Note: the PDK is modified. The flow below ran on IHP SG13G2 with a modified .lib file, in which the cells' delays, pin capacitances and power were randomly rescaled. The results are therefore not those of the original IHP SG13G2. The other PDK files (.lef, .gds, wire RC) are unchanged.

`src/rtl/mips_mc_datapath.sv`:
```
// mips_mc_datapath -- multicycle MIPS datapath.
//
// Holds the architectural state (PC and a 32x32 register file) and the
// inter-cycle registers (IR, MDR, A, B, ALUOut). The control FSM and the ALU
// decoder drive the per-cycle strobes. The datapath returns op, funct and zero
// to them. One unified memory port serves both fetches and loads/stores.
//
// Ports:
//   clk, reset        clock; asynchronous active-high reset
//   pcwrite, branch   PC load enables (pcen = pcwrite | (branch & zero))
//   irwrite           load IR from readdata
//   regwrite          register file write enable
//   alusrca           ALU A: 0=PC, 1=A
//   iord              memory address: 0=PC, 1=ALUOut
//   memtoreg          regfile write data: 0=ALUOut, 1=MDR
//   regdst            regfile write addr: 0=IR[20:16], 1=IR[15:11]
//   alusrcb[1:0]      ALU B: B, 4, signimm, signimm<<2
//   pcsrc[1:0]        next PC: ALU result, ALUOut, jump target, ALU result
//   alucontrol[2:0]   AND/OR/ADD/SUB/SLT; unused codes give 0
//   readdata[31:0]    memory read data
//   op, funct         IR[31:26], IR[5:0]
//   zero              combinational ALU result == 0
//   adr[31:0]         memory address
//   writedata[31:0]   B register (store data)
//   instr_count[31:0] only with INSTR_COUNT_EN defined. Counts irwrite cycles
//                     and wraps at 2^32.
//
// Optional build macro: INSTR_COUNT_EN
module mips_mc_datapath #(
  parameter logic [31:0] RESET_PC = 32'h0000_0000
) (
  input  logic        clk,
  input  logic        reset,
  input  logic        pcwrite,
  input  logic        branch,
  input  logic        irwrite,
  input  logic        regwrite,
  input  logic        alusrca,
  input  logic        iord,
  input  logic        memtoreg,
  input  logic        regdst,
  input  logic [1:0]  alusrcb,
  input  logic [1:0]  pcsrc,
  input  logic [2:0]  alucontrol,
  input  logic [31:0] readdata,
  output logic [5:0]  op,
  output logic [5:0]  funct,
  output logic        zero,
  output logic [31:0] adr,
  output logic [31:0] writedata
`ifdef INSTR_COUNT_EN
  ,
  output logic [31:0] instr_count
`endif
);

  logic [31:0] pc, ir, mdr, a_q, b_q, aluout;
  logic [31:0] rf [32];

  logic [4:0]  rs, rt, wa;
  logic [31:0] rd1, rd2, wd, signimm, srca, srcb, alures, pcnext;
  logic        pcen;

  assign rs      = ir[25:21];
  assign rt      = ir[20:16];
  assign signimm = {{16{ir[15]}}, ir[15:0]};
  assign op      = ir[31:26];
  assign funct   = ir[5:0];

  // Register file reads are combinational and unbypassed. A write and a read
  // of the same register in one cycle give A/B the pre-write value.
  assign rd1 = (rs == 5'd0) ? 32'd0 : rf[rs];
  assign rd2 = (rt == 5'd0) ? 32'd0 : rf[rt];
  assign wa  = regdst   ? ir[15:11] : rt;
  assign wd  = memtoreg ? mdr       : aluout;

  assign srca = alusrca ? a_q : pc;

  always_comb begin
    srcb = b_q;
    case (alusrcb)
      2'b00: srcb = b_q;
      2'b01: srcb = 32'd4;
      2'b10: srcb = signimm;
      2'b11: srcb = {signimm[29:0], 2'b00};
    endcase
  end

  always_comb begin
    alures = 32'd0;
    case (alucontrol)
      3'b000:  alures = srca & srcb;
      3'b001:  alures = srca | srcb;
      3'b010:  alures = srca + srcb;
      3'b110:  alures = srca - srcb;
      3'b111:  alures = {31'd0, $signed(srca) < $signed(srcb)};
      default: alures = 32'd0;
    endcase
  end

  assign zero = (alures == 32'd0);

  // The jump target takes its upper nibble from the PC of the current cycle.
  always_comb begin
    pcnext = alures;
    case (pcsrc)
      2'b00:   pcnext = alures;
      2'b01:   pcnext = aluout;
      2'b10:   pcnext = {pc[31:28], ir[25:0], 2'b00};
      default: pcnext = alures;
    endcase
  end

  assign pcen      = pcwrite | (branch & zero);
  assign adr       = iord ? aluout : pc;
  assign writedata = b_q;

  always_ff @(posedge clk or posedge reset) begin
    if (reset) begin
      pc     <= RESET_PC;
      ir     <= '0;
      mdr    <= '0;
      a_q    <= '0;
      b_q    <= '0;
      aluout <= '0;
    end else begin
      if (pcen)    pc <= pcnext;
      if (irwrite) ir <= readdata;
      mdr    <= readdata;
      a_q    <= rd1;
      b_q    <= rd2;
      aluout <= alures;
    end
  end

  // r0 is never written, so it stays at its reset value of zero.
  always_ff @(posedge clk or posedge reset) begin
    if (reset) begin
      for (int i = 0; i < 32; i++) rf[i] <= '0;
    end else if (regwrite && (wa != 5'd0)) begin
      rf[wa] <= wd;
    end
  end

`ifdef INSTR_COUNT_EN
  always_ff @(posedge clk or posedge reset) begin
    if (reset)        instr_count <= '0;
    else if (irwrite) instr_count <= instr_count + 32'd1;
  end
`endif

endmodule

```
`config.mk`:
```
export PLATFORM = ihp-sg13g2
export DESIGN_NAME = mips_mc_datapath
export DESIGN_NICKNAME = d
export VERILOG_FILES = /design/src/rtl/mips_mc_datapath.sv
export SDC_FILE = /design/constraint.sdc
export NUM_CORES = 2
export LEC_CHECK = 0
export ABC_AREA = 1
export BUFFER_PORTS_ARGS = -buffer_cell sg13g2_buf_2
export CORE_ASPECT_RATIO = 0.5
export CORE_MARGIN = 20
export CORE_UTILIZATION = 40
export DETAILED_ROUTE_END_ITERATION = 6
export LIB_FILES = /design/modified/sg13g2_stdcell_typ_1p20V_25C.lib
export SYNTH_ARGS = -nofsm -noshare
export SYNTH_HDL_FRONTEND = slang
export SYNTH_SLANG_ARGS = --single-unit
```
`constraint.sdc`:
```
create_clock -name clk -period 32.5 [get_ports clk]
set_input_delay 0 -clock clk [delete_from_list [all_inputs] [get_ports clk]]
set_output_delay 0 -clock clk [all_outputs]
set_load 0.005 [all_outputs]
```
`ihp-sg13g2_excerpts/config.mk`:
```
# Some lines of ihp-sg13g2/config.mk
# A value set with ?= is a default, which the design's own settings replace.
export DONT_USE_CELLS += \
sg13g2_lgcp_1 \
sg13g2_sighold \
sg13g2_slgcp_1 \
sg13g2_dfrbp_2
export IO_PLACER_V ?= Metal2
export IO_PLACER_H ?= Metal3
export MIN_ROUTING_LAYER    ?= Metal2
export MAX_ROUTING_LAYER    ?= Metal5
```
`ihp-sg13g2_excerpts/tech.lef`:
```
# Some lines of ihp-sg13g2/lef/sg13g2_tech.lef
LAYER Metal1
  TYPE ROUTING ;
  DIRECTION HORIZONTAL ;
  PITCH 0.42 ;
  WIDTH 0.16 ;
END Metal1
LAYER Metal2
  TYPE ROUTING ;
  DIRECTION VERTICAL ;
  PITCH 0.48 ;
  WIDTH 0.20 ;
END Metal2
LAYER Metal3
  TYPE ROUTING ;
  DIRECTION HORIZONTAL ;
  PITCH 0.42 ;
  WIDTH 0.20 ;
END Metal3
LAYER Metal4
  TYPE ROUTING ;
  DIRECTION VERTICAL ;
  PITCH 0.48 ;
  WIDTH 0.20 ;
END Metal4
LAYER Metal5
  TYPE ROUTING ;
  DIRECTION HORIZONTAL ;
  PITCH 0.42 ;
  WIDTH 0.20 ;
END Metal5
# Some lines of ihp-sg13g2/lef/sg13g2_stdcell.lef
SITE CoreSite
  CLASS CORE ;
  SIZE 0.48 BY 3.78 ;
END CoreSite
```
`ihp-sg13g2_excerpts/setRC.tcl`:
```
# Some lines of ihp-sg13g2/setRC.tcl
# kohm/um and pF/um, for estimates until the routed wires are extracted.
set_layer_rc -layer Metal2 -resistance 2.53519E-03 -capacitance 1.69121E-04
set_layer_rc -layer Metal3 -resistance 1.54329E-03 -capacitance 1.82832E-04
set_layer_rc -layer Metal4 -resistance 6.31424E-04 -capacitance 1.66454E-04
set_layer_rc -layer Metal5 -resistance 6.84051E-04 -capacitance 8.57431E-05
set_wire_rc -signal -resistance 2.07259E-03 -capacitance 1.73072E-04
set_wire_rc -clock -resistance 2.48603E-03 -capacitance 1.44812E-04
```
`ihp-sg13g2_excerpts/modified/cells.lib`:
```
/* modified .lib: these are not the original PDK's values */
/* An excerpt, not the whole library; the values are the modified ones that the flow read. It holds,
   for a selection of cell families, the type with the most instances after synthesis. It also
   covers part of the worst setup path after layout. Delay tables are given for some arcs of that
   path, cut to the rows and columns near its slews and loads. The other tables are samples, cut to
   their first index points. Other cells, attributes and tables are omitted. */
/* /design/modified/sg13g2_stdcell_typ_1p20V_25C.lib (modified) */
library (sg13g2_stdcell_typ_1p20V_25C) {
  delay_model : table_lookup;
  capacitive_load_unit (1,pf);
  leakage_power_unit : "1pW";
  time_unit : "1ns";
  voltage_unit : "1V";
  nom_voltage : 1.2;
  power_lut_template (POWER_7x7ds1) {
    variable_1 : input_transition_time;
    variable_2 : total_output_net_capacitance;
  }
  lu_table_template (TIMING_DELAY_7x7ds1) {
    variable_1 : input_net_transition;
    variable_2 : total_output_net_capacitance;
  }
  power_lut_template (passive_POWER_7x1ds1) {
    variable_1 : input_transition_time;
  }
  cell (sg13g2_a21oi_1) {
    area : 9.072;
    cell_leakage_power : 228.954;
    pin (Y) {
      direction : "output";
      function : "!((A1*A2)+B1)";
      internal_power () {
        related_pin : "B1";
        rise_power (POWER_7x7ds1) {
          index_1 ("0.0186, 0.0966, 0.174");
          index_2 ("0.001, 0.0234");
          values ( \
            "0.00222683, 0.00267113", \
            "0.0021678, 0.00242401", \
            "0.00232072, 0.002348" \
          );
        }
      }
    }
    pin (A1) {
      direction : "input";
      capacitance : 0.00295364;
    }
    pin (A2) {
      direction : "input";
      capacitance : 0.0029885;
    }
    pin (B1) {
      direction : "input";
      capacitance : 0.00282072;
    }
  }
  cell (sg13g2_a21oi_2) {
    area : 14.5152;
    pin (Y) {
      direction : "output";
      function : "!((A1*A2)+B1)";
      timing () {
        related_pin : "A1";
        timing_sense : negative_unate;
        timing_type : combinational;
        cell_fall (TIMING_DELAY_7x7ds1) {
          index_1 ("0.174, 0.3294, 0.6408");
          index_2 ("0.001, 0.0468");
          values ( \
            "0.0863119, 0.227363", \
            "0.111224, 0.289828", \
            "0.145951, 0.382908" \
          );
        }
      }
    }
    pin (A1) {
      direction : "input";
      capacitance : 0.00569678;
    }
    pin (A2) {
      direction : "input";
      capacitance : 0.00595867;
    }
    pin (B1) {
      direction : "input";
      capacitance : 0.00552731;
    }
  }
  cell (sg13g2_and2_1) {
    area : 9.072;
    cell_leakage_power : 290.357;
    pin (X) {
      direction : "output";
      function : "(A*B)";
      timing () {
        related_pin : "A";
        timing_sense : positive_unate;
        timing_type : combinational;
        cell_rise (TIMING_DELAY_7x7ds1) {
          index_1 ("0.0186, 0.0966");
          index_2 ("0.001, 0.0234, 0.039");
          values ( \
            "0.0689494, 0.140485, 0.185936", \
            "0.102427, 0.174975, 0.220347" \
          );
        }
      }
    }
    pin (A) {
      direction : "input";
      capacitance : 0.00256799;
    }
    pin (B) {
      direction : "input";
      capacitance : 0.00256148;
    }
  }
  cell (sg13g2_buf_1) {
    area : 7.2576;
    cell_leakage_power : 157.753;
    pin (X) {
      direction : "output";
      function : "A";
    }
    pin (A) {
      direction : "input";
      capacitance : 0.00217285;
    }
  }
  cell (sg13g2_dfrbpq_1) {
    area : 48.9888;
    cell_leakage_power : 821.931;
    pin (Q) {
      direction : "output";
      function : "IQ";
      timing () {
        related_pin : "CLK";
        timing_sense : non_unate;
        timing_type : rising_edge;
        cell_rise (TIMING_DELAY_7x7ds1) {
          index_1 ("0.0186, 0.0966, 0.174");
          index_2 ("0.001, 0.0234");
          values ( \
            "0.182885, 0.259221", \
            "0.226843, 0.303851", \
            "0.256876, 0.333742" \
          );
        }
      }
    }
    pin (CLK) {
      direction : "input";
      capacitance : 0.0026035;
      internal_power () {
        rise_power (passive_POWER_7x1ds1) {
          index_1 ("0.0186, 0.0966");
          values ( \
            "0.0143608, 0.0138587" \
          );
        }
      }
    }
    pin (D) {
      direction : "input";
      capacitance : 0.00133444;
    }
    pin (RESET_B) {
      direction : "input";
      capacitance : 0.00478146;
    }
    ff (IQ,IQN) {
      clear : "RESET_B'";
      clocked_on : "CLK";
      next_state : "D";
    }
  }
  cell (sg13g2_dlygate4sd3_1) {
    area : 16.3296;
    pin (X) {
      direction : "output";
      function : "A";
      timing () {
        related_pin : "A";
        timing_sense : positive_unate;
        timing_type : combinational;
        cell_rise (TIMING_DELAY_7x7ds1) {
          index_1 ("0.0186, 0.0966");
          index_2 ("0.0234, 0.039");
          values ( \
            "0.56676, 0.626849", \
            "0.621239, 0.68122" \
          );
        }
      }
    }
    pin (A) {
      direction : "input";
      capacitance : 0.00144168;
    }
  }
  cell (sg13g2_inv_1) {
    area : 5.4432;
    cell_leakage_power : 108.366;
    pin (Y) {
      direction : "output";
      function : "!(A)";
      timing () {
        related_pin : "A";
        timing_sense : negative_unate;
        timing_type : combinational;
        cell_fall (TIMING_DELAY_7x7ds1) {
          index_1 ("0.0186, 0.0966");
          index_2 ("0.001, 0.0234, 0.039");
          values ( \
            "0.0176966, 0.0642119, 0.0948811", \
            "0.0353189, 0.104886, 0.138379" \
          );
        }
      }
    }
    pin (A) {
      direction : "input";
      capacitance : 0.0028101;
    }
  }
  cell (sg13g2_mux2_1) {
    area : 18.144;
    cell_leakage_power : 436.02;
    pin (X) {
      direction : "output";
      function : "(!S*A0)+(S*A1)";
      timing () {
        related_pin : "A0";
        timing_sense : positive_unate;
        timing_type : combinational;
        cell_rise (TIMING_DELAY_7x7ds1) {
          index_1 ("0.0186, 0.0966");
          index_2 ("0.001, 0.0234");
          values ( \
            "0.0878716, 0.166418", \
            "0.127371, 0.206288" \
          );
        }
      }
      internal_power () {
        related_pin : "S";
        rise_power (POWER_7x7ds1) {
          index_1 ("0.0186, 0.0966, 0.174");
          index_2 ("0.001, 0.0234, 0.039");
          values ( \
            "0.0087137, 0.00907908, 0.00910548", \
            "0.00862601, 0.00897286, 0.00902892", \
            "0.00859606, 0.00887494, 0.00893408" \
          );
        }
      }
    }
    pin (A0) {
      direction : "input";
      capacitance : 0.00214102;
    }
    pin (A1) {
      direction : "input";
      capacitance : 0.00222115;
    }
    pin (S) {
      direction : "input";
      capacitance : 0.00388874;
    }
  }
  cell (sg13g2_nand2_1) {
    area : 7.2576;
    cell_leakage_power : 95.0574;
    pin (Y) {
      direction : "output";
      function : "!(A*B)";
    }
    pin (A) {
      direction : "input";
      capacitance : 0.00271277;
    }
    pin (B) {
      direction : "input";
      capacitance : 0.00279943;
    }
  }
  cell (sg13g2_nand2_2) {
    area : 10.8864;
    pin (Y) {
      direction : "output";
      function : "!(A*B)";
      timing () {
        related_pin : "B";
        timing_sense : negative_unate;
        timing_type : combinational;
        cell_rise (TIMING_DELAY_7x7ds1) {
          index_1 ("0.0186, 0.0966, 0.174");
          index_2 ("0.001, 0.0468");
          values ( \
            "0.0327349, 0.120132", \
            "0.0648677, 0.17756", \
            "0.0813952, 0.223501" \
          );
        }
      }
    }
    pin (A) {
      direction : "input";
      capacitance : 0.00525612;
    }
    pin (B) {
      direction : "input";
      capacitance : 0.00537034;
    }
  }
  cell (sg13g2_nor2_1) {
    area : 7.2576;
    cell_leakage_power : 99.5082;
    pin (Y) {
      direction : "output";
      function : "!(A+B)";
    }
    pin (A) {
      direction : "input";
      capacitance : 0.00328393;
    }
    pin (B) {
      direction : "input";
      capacitance : 0.00315258;
    }
  }
  cell (sg13g2_nor2_2) {
    area : 10.8864;
    pin (Y) {
      direction : "output";
      function : "!(A+B)";
      timing () {
        related_pin : "B";
        timing_sense : negative_unate;
        timing_type : combinational;
        cell_fall (TIMING_DELAY_7x7ds1) {
          index_1 ("0.0186, 0.0966, 0.174");
          index_2 ("0.001, 0.0234, 0.039");
          values ( \
            "0.0223255, 0.0537998, 0.073512", \
            "0.0436556, 0.0983663, 0.123667", \
            "0.0548974, 0.127536, 0.1599" \
          );
        }
      }
    }
    pin (A) {
      direction : "input";
      capacitance : 0.00626759;
    }
    pin (B) {
      direction : "input";
      capacitance : 0.00605267;
    }
  }
  cell (sg13g2_o21ai_1) {
    area : 9.072;
    cell_leakage_power : 293.805;
    pin (Y) {
      direction : "output";
      function : "!((A1+A2)*B1)";
      timing () {
        related_pin : "A2";
        timing_sense : negative_unate;
        timing_type : combinational;
        cell_rise (TIMING_DELAY_7x7ds1) {
          index_1 ("0.0186, 0.0966, 0.174");
          index_2 ("0.001, 0.0234");
          values ( \
            "0.0619928, 0.229346", \
            "0.0931712, 0.267112", \
            "0.115055, 0.304003" \
          );
        }
      }
    }
    pin (A1) {
      direction : "input";
      capacitance : 0.00320297;
    }
    pin (A2) {
      direction : "input";
      capacitance : 0.00317357;
    }
    pin (B1) {
      direction : "input";
      capacitance : 0.00304915;
    }
  }
  cell (sg13g2_or2_1) {
    area : 9.072;
    cell_leakage_power : 209.109;
    pin (X) {
      direction : "output";
      function : "(A+B)";
      timing () {
        related_pin : "A";
        timing_sense : positive_unate;
        timing_type : combinational;
        cell_rise (TIMING_DELAY_7x7ds1) {
          index_1 ("0.0186, 0.0966");
          index_2 ("0.001, 0.0234");
          values ( \
            "0.0721494, 0.156596", \
            "0.119719, 0.204836" \
          );
        }
      }
    }
    pin (A) {
      direction : "input";
      capacitance : 0.00264156;
    }
    pin (B) {
      direction : "input";
      capacitance : 0.00245792;
    }
  }
  cell (sg13g2_xnor2_1) {
    area : 14.5152;
    cell_leakage_power : 325.261;
    pin (Y) {
      direction : "output";
      function : "!(A^B)";
      timing () {
        related_pin : "A";
        timing_sense : non_unate;
        timing_type : combinational;
        cell_rise (TIMING_DELAY_7x7ds1) {
          index_1 ("0.0186, 0.0966");
          index_2 ("0.001, 0.0234, 0.039");
          values ( \
            "0.0777864, 0.266573, 0.395176", \
            "0.117171, 0.312574, 0.441697" \
          );
        }
      }
    }
    pin (A) {
      direction : "input";
      capacitance : 0.00562179;
    }
    pin (B) {
      direction : "input";
      capacitance : 0.00508831;
    }
  }
}
```
# results with the modified .lib
# The excerpt's cells in the synthesized netlist
[synth_cell_usage]
columns = ["cell", "count", "total_area_um2"]
rows = [
  ["a21oi_1", 1501, 13617.1],
  ["dfrbpq_1", 1184, 58002.7],
  ["nor2_1", 881, 6393.9],
  ["o21ai_1", 875, 7938.0],
  ["buf_1", 780, 5660.9],
  ["inv_1", 779, 4240.3],
  ["nand2_1", 538, 3904.6],
  ["mux2_1", 508, 9217.2],
  ["nor2_2", 37, 402.8],
  ["and2_1", 37, 335.7],
  ["a21oi_2", 32, 464.5],
  ["nand2_2", 11, 119.8],
  ["or2_1", 5, 45.4],
  ["xnor2_1", 3, 43.5],
  ["other types (19)", 829, 9429.1],
  ["total", 8000, 119815.4],
]

# Slew, load and delay along the final worst setup path
# Extracted parasitics: loads include the wires, and delays are computed at the effective capacitance, not at the whole load.
[layout_path_start]
kind = "register -> register"
launch_clock_arrival_ns = 0.6092
[layout_path_arcs]
columns = ["cell", "pins", "edge_in_out", "input_wire_delay_ns", "in_slew_ns", "fanout", "output_load_pF", "arc_delay_ns", "t_out_ns"]
rows = [
  ["dfrbpq_1", "CLK->Q", "rise->rise", 0.0000, 0.0312, 2, 0.0179, 0.2475, 0.8567],
  ["inv_1", "A->Y", "rise->fall", 0.0004, 0.0941, 2, 0.0120, 0.0686, 0.9256],
  ["o21ai_1", "A1->Y", "fall->rise", 0.0001, 0.0506, 3, 0.0186, 0.2147, 1.1405],
  ["a21oi_1", "B1->Y", "rise->fall", 0.0004, 0.2284, 1, 0.0053, 0.0884, 1.2293],
  ["o21ai_1", "A1->Y", "fall->rise", 0.0000, 0.0764, 3, 0.0188, 0.2278, 1.4572],
  ["a21oi_2", "A2->Y", "rise->fall", 0.0004, 0.2319, 2, 0.0122, 0.1370, 1.5946],
  ["o21ai_1", "A2->Y", "fall->rise", 0.0001, 0.0820, 2, 0.0178, 0.2168, 1.8115],
  ["a21oi_2", "A1->Y", "rise->fall", 0.0002, 0.2182, 3, 0.0114, 0.1278, 1.9395],
  ["o21ai_1", "A2->Y", "fall->rise", 0.0001, 0.0877, 3, 0.0160, 0.2058, 2.1454],
  ["a21oi_2", "A1->Y", "rise->fall", 0.0002, 0.2013, 3, 0.0112, 0.1236, 2.2691],
  ["o21ai_1", "A2->Y", "fall->rise", 0.0001, 0.0845, 4, 0.0214, 0.2457, 2.5150],
  ["a21oi_2", "A1->Y", "rise->fall", 0.0004, 0.2569, 3, 0.0135, 0.1436, 2.6589],
  ["[16 not listed]", "-", "-", "-", "-", "-", "-", "-", "-"],
  ["nand2_2", "B->Y", "fall->rise", 0.0000, 0.0310, 1, 0.0072, 0.0503, 5.0171],
  ["nor2_2", "B->Y", "rise->fall", 0.0001, 0.0434, 2, 0.0136, 0.0509, 5.0681],
  ["a21oi_2", "A1->Y", "fall->rise", 0.0001, 0.0443, 1, 0.0032, 0.0615, 5.1297],
  ["dlygate4sd3_1", "A->X", "rise->rise", 0.0000, 0.0468, 6, 0.0335, 0.6252, 5.7549],
  ["buf_1", "A->X", "rise->rise", 0.0003, 0.1996, 7, 0.0405, 0.2990, 6.0543],
  ["buf_1", "A->X", "rise->rise", 0.0016, 0.2288, 5, 0.0245, 0.2479, 6.3038],
  ["buf_1", "A->X", "rise->rise", 0.0002, 0.1436, 7, 0.0364, 0.2658, 6.5698],
  ["buf_1", "A->X", "rise->rise", 0.0004, 0.2062, 7, 0.0381, 0.2924, 6.8626],
  ["buf_1", "A->X", "rise->rise", 0.0005, 0.2158, 7, 0.0370, 0.2906, 7.1537],
  ["buf_1", "A->X", "rise->rise", 0.0008, 0.2099, 8, 0.0421, 0.3083, 7.4628],
  ["nand2_1", "A->Y", "rise->fall", 0.0004, 0.2370, 1, 0.0038, 0.1216, 7.5848],
  ["o21ai_1", "B1->Y", "fall->rise", 0.0000, 0.0927, 1, 0.0027, 0.0596, 7.6444],
]
[layout_path_end]
arrival_ns = 7.6445
t_required_ns = 32.9552
slack_ns = 25.3107

# results with the modified .lib
==> summary.txt <==
Synthesis
  – Post-synthesis sequential area ratio: 0.4841
  – Seq cells post-synth: between 1000 and 1500
  – Mapped Cells: 8000
  – Syn nets: ~8000
  – YS warnings: 1
  – Synth cell types: 33
  – Syn Area/Cell: between 10 and 15 sq um
  – Top_reg_cell synth: dfrbpq_1
  – Mapped Area: 119800 sq um

Layout
  – Most common cell after layout, fill and taps aside: a21oi_1
  – Multi-input combinational cell area: approximately 51000 sq um
  – Most frequent cells in the layout: 1501 x a21oi_1, 1184 x dfrbpq_1, 1177 x buf_1
  – Layout cell share with drive strength beyond 1: 0.04858
  – Fillers: around 17000
  – FF+latch area: 58000 sq um
  – Layout Nets: ~8800
  – P&R area growth vs syn: 11.92%

Route
  – WL final: around 360000 um
  – # DRC: 0
  – Via density: about 7.2
  – Routed vias: between 60000 and 70000
  – DRT iter0 DRCs: just over 5000
  – DRT antenna net count: 0
  – Drt first pass iters: 5
  – WL/cell: 41.14 um

STA
  – Minimum clock period: slightly above 7 ns
  – Clock skew: around 0.029 ns
  – Slew Limit Fails: 0
  – Post-layout worst setup margin: between 20 and 30 ns
  – Setup TNS: 0 ns
  – Final period util: 0.2212
  – Slew @ Worst Pin: ~1.1 ns
  – Slew HR: 0.5684
  – Max-fanout violation count: 1
  – Fmax: approximately 0.14 GHz
  – Finish-stage setup viols: 0
  – WHS: around 0.16 ns
  – Final Hold Fails: 0
  – RSZ-0062 raised after global routing: no

Floorplan
  – Initial Utilization: 0.4056
  – Tapcell Cnt: 0
  – Row cnt: around 100
  – Core area: 295400 sq um
  – Die ar.: between 300000 and 400000 sq um
  – Ports: between 100 and 150
  – Die X: around 810 um
  – Chip height: 427.0 um

GRT
  – Largest net degree at the start of global routing: 17
  – GRT Total Usage: 0.1285
  – First-pass GRT wire length: 510600 um
  – Vias in the first global route: 61328
  – Overflow after GRT: 0
  – Initial antenna violation count: 0

Setup path
  – Worst EP required: 32.96 ns
  – Crit-path max FO: 8
  – CP arrival: roughly 7.6 ns
  – Worst Reg-to-Reg Cells: 39
  – Worst setup EP type: flip-flop
  – R2r startpoint: pc[1]
  – Reg2reg end: pc[3]
  – CP Class: flip-flop to flip-flop
  – Worst Setup Start Kind: flip-flop
  – Crit path from: pc[1]
  – Slowest cell on crit path: dlygate4sd3_1
  – Worst path max stage delay: 0.63 ns
  – Reg2reg setup slack: 25.31 ns

Clock tree
  – CTS clk-pin slew, worst paths: about 0.040 ns
  – TritonCTS Buffers: approximately 200
  – H-Tree Depth: 5
  – CTS tree: done
  – Postcts setup bufs: 0
  – Clock root cell: buf_16
  – Worst skew pair latency: a little over 0.6 ns
  – Sinks on Clock Net: between 1000 and 1500
  – CTS max path bufs: 4

Pwr
  – Power density cells: 41.84 nW/um^2
  – LEAKAGE: 19990 nW
  – Design Power: about 5.6 mW
  – Peak supply drop: 0.001369 V

Place
  – Pre-CTS WS: 25.81 ns
  – GP Congestion: 0.5391
  – Buffers on Ports: between 100 and 150
  – Hpwl dp: ~280000 um

Hold path
  – HP Start: regwrite
  – Min-delay worst type: input port to flip-flop
  – Hold path cells: 5
  – End of the worst hold path: rf[781]

Outcome
  – Failing checks: max-fanout violations
  – Status: finished, violations left

Flow run
  – Max Cap Violations: 0
==> area by class of cell <==
| class | count | area share |
|---|---|---|
| Antenna cell | 13 | 0.0005276 |
| Multi-Input combinational cell | 5228 | 0.3820 |
| Clock buffer | 209 | 0.07069 |
| Timing Repair Buffer | 1386 | 0.08238 |
| Sequential cell | 1184 | 0.4325 |
| Inverter | 783 | 0.03189 |
==> cell families after synthesis <==
family,Yosys count,share of synthesized area
xor+xnor,3,0.0003634
mux,508,0.07693
compound gates,2870,0.2305
flops,1184,0.4841
simple gates,1847,0.1197
buf+inv,1588,0.08838
==> timing repair <==
action / CTS / global route
gates resized for setup: 0 / 0
hold buffers: 80 / 4
hold endpoints to repair: 107 / 4
==> worst max-delay path, delay by kind of cell (launching register included) <==
family          cells  cell delay, ns
compound gates     24            3.87
buf+inv             9            2.47
simple gates        6            0.45
flops               1            0.25
==> state kept, by name, summed over array words and instances (netlist names) <==
register and cells:
writedata 32, rf 992, aluout 32, ir 32, pc 32, a_q 32, mdr 32
==> power by group <==
part / total (mW) / internal, mW / switching (mW)
Combinational: 0.873 / 0.326 / 0.545
Clock: 1.26 / 0.775 / 0.471
Sequential: 3.47 / 3.29 / 0.184
==> worst max path at each step <==
| stage | slack [ns] | end | depth (start not counted) |
|---|---|---|---|
| after floorplan | 15.23 | a_q[0] | 1 |
| after CTS | 25.45 | pc[3] | 37 |
| after global placement | 25.97 | pc[3] | 41 |
| final | 25.31 | pc[3] | 39 |
| after detailed placement | 25.81 | pc[3] | 41 |
| after global routing | 24.75 | pc[4] | 39 |
==> per-layer routing <==
| layer | global-route usage | vias up | wire length (um) |
|---|---|---|---|
| Metal1 | - | 29698 | - |
| Metal2 | 0.2688 | 30438 | 151100 |
| Metal3 | 0.2356 | 3283 | 182000 |
| Metal4 | 0.007767 | 165 | 25100 |
| Metal5 | 0.004020 | - | 4002 |
==> per-stage QoR <==
stage,utilization,cell area [sq um],std cells
after global routing,0.4538,134000,8790
after global placement,0.4170,123200,8497
after CTS,0.4535,134000,8786
final,0.4540,134100,8803
after floorplan,-,119800,8000
after detailed placement,0.4170,123200,8497
==> synth_stat cells (5+ instances only) <==
library cell,n,share of area
a22oi_1,296,0.027
nor2_1,881,0.053
nand2b_1,22,0.0017
mux2_1,508,0.077
nor2b_1,31,0.0023
nand2_1,538,0.033
nor3_1,66,0.0050
nand3_1,206,0.016
nor2_2,37,0.0034
and2_1,37,0.0028
a21o_1,10,0.0011
a221oi_1,156,0.019
buf_4,6,0.00073
dfrbpq_1,1184,0.48
a21oi_2,32,0.0039
buf_8,7,0.0014
o21ai_1,875,0.066
nand2_2,11,0.0010
buf_1,780,0.047
nor3_2,8,0.0011
buf_16,8,0.0030
inv_1,779,0.035
a21oi_1,1501,0.11
or2_1,5,0.00038
Power figures use the tool's default switching activity.
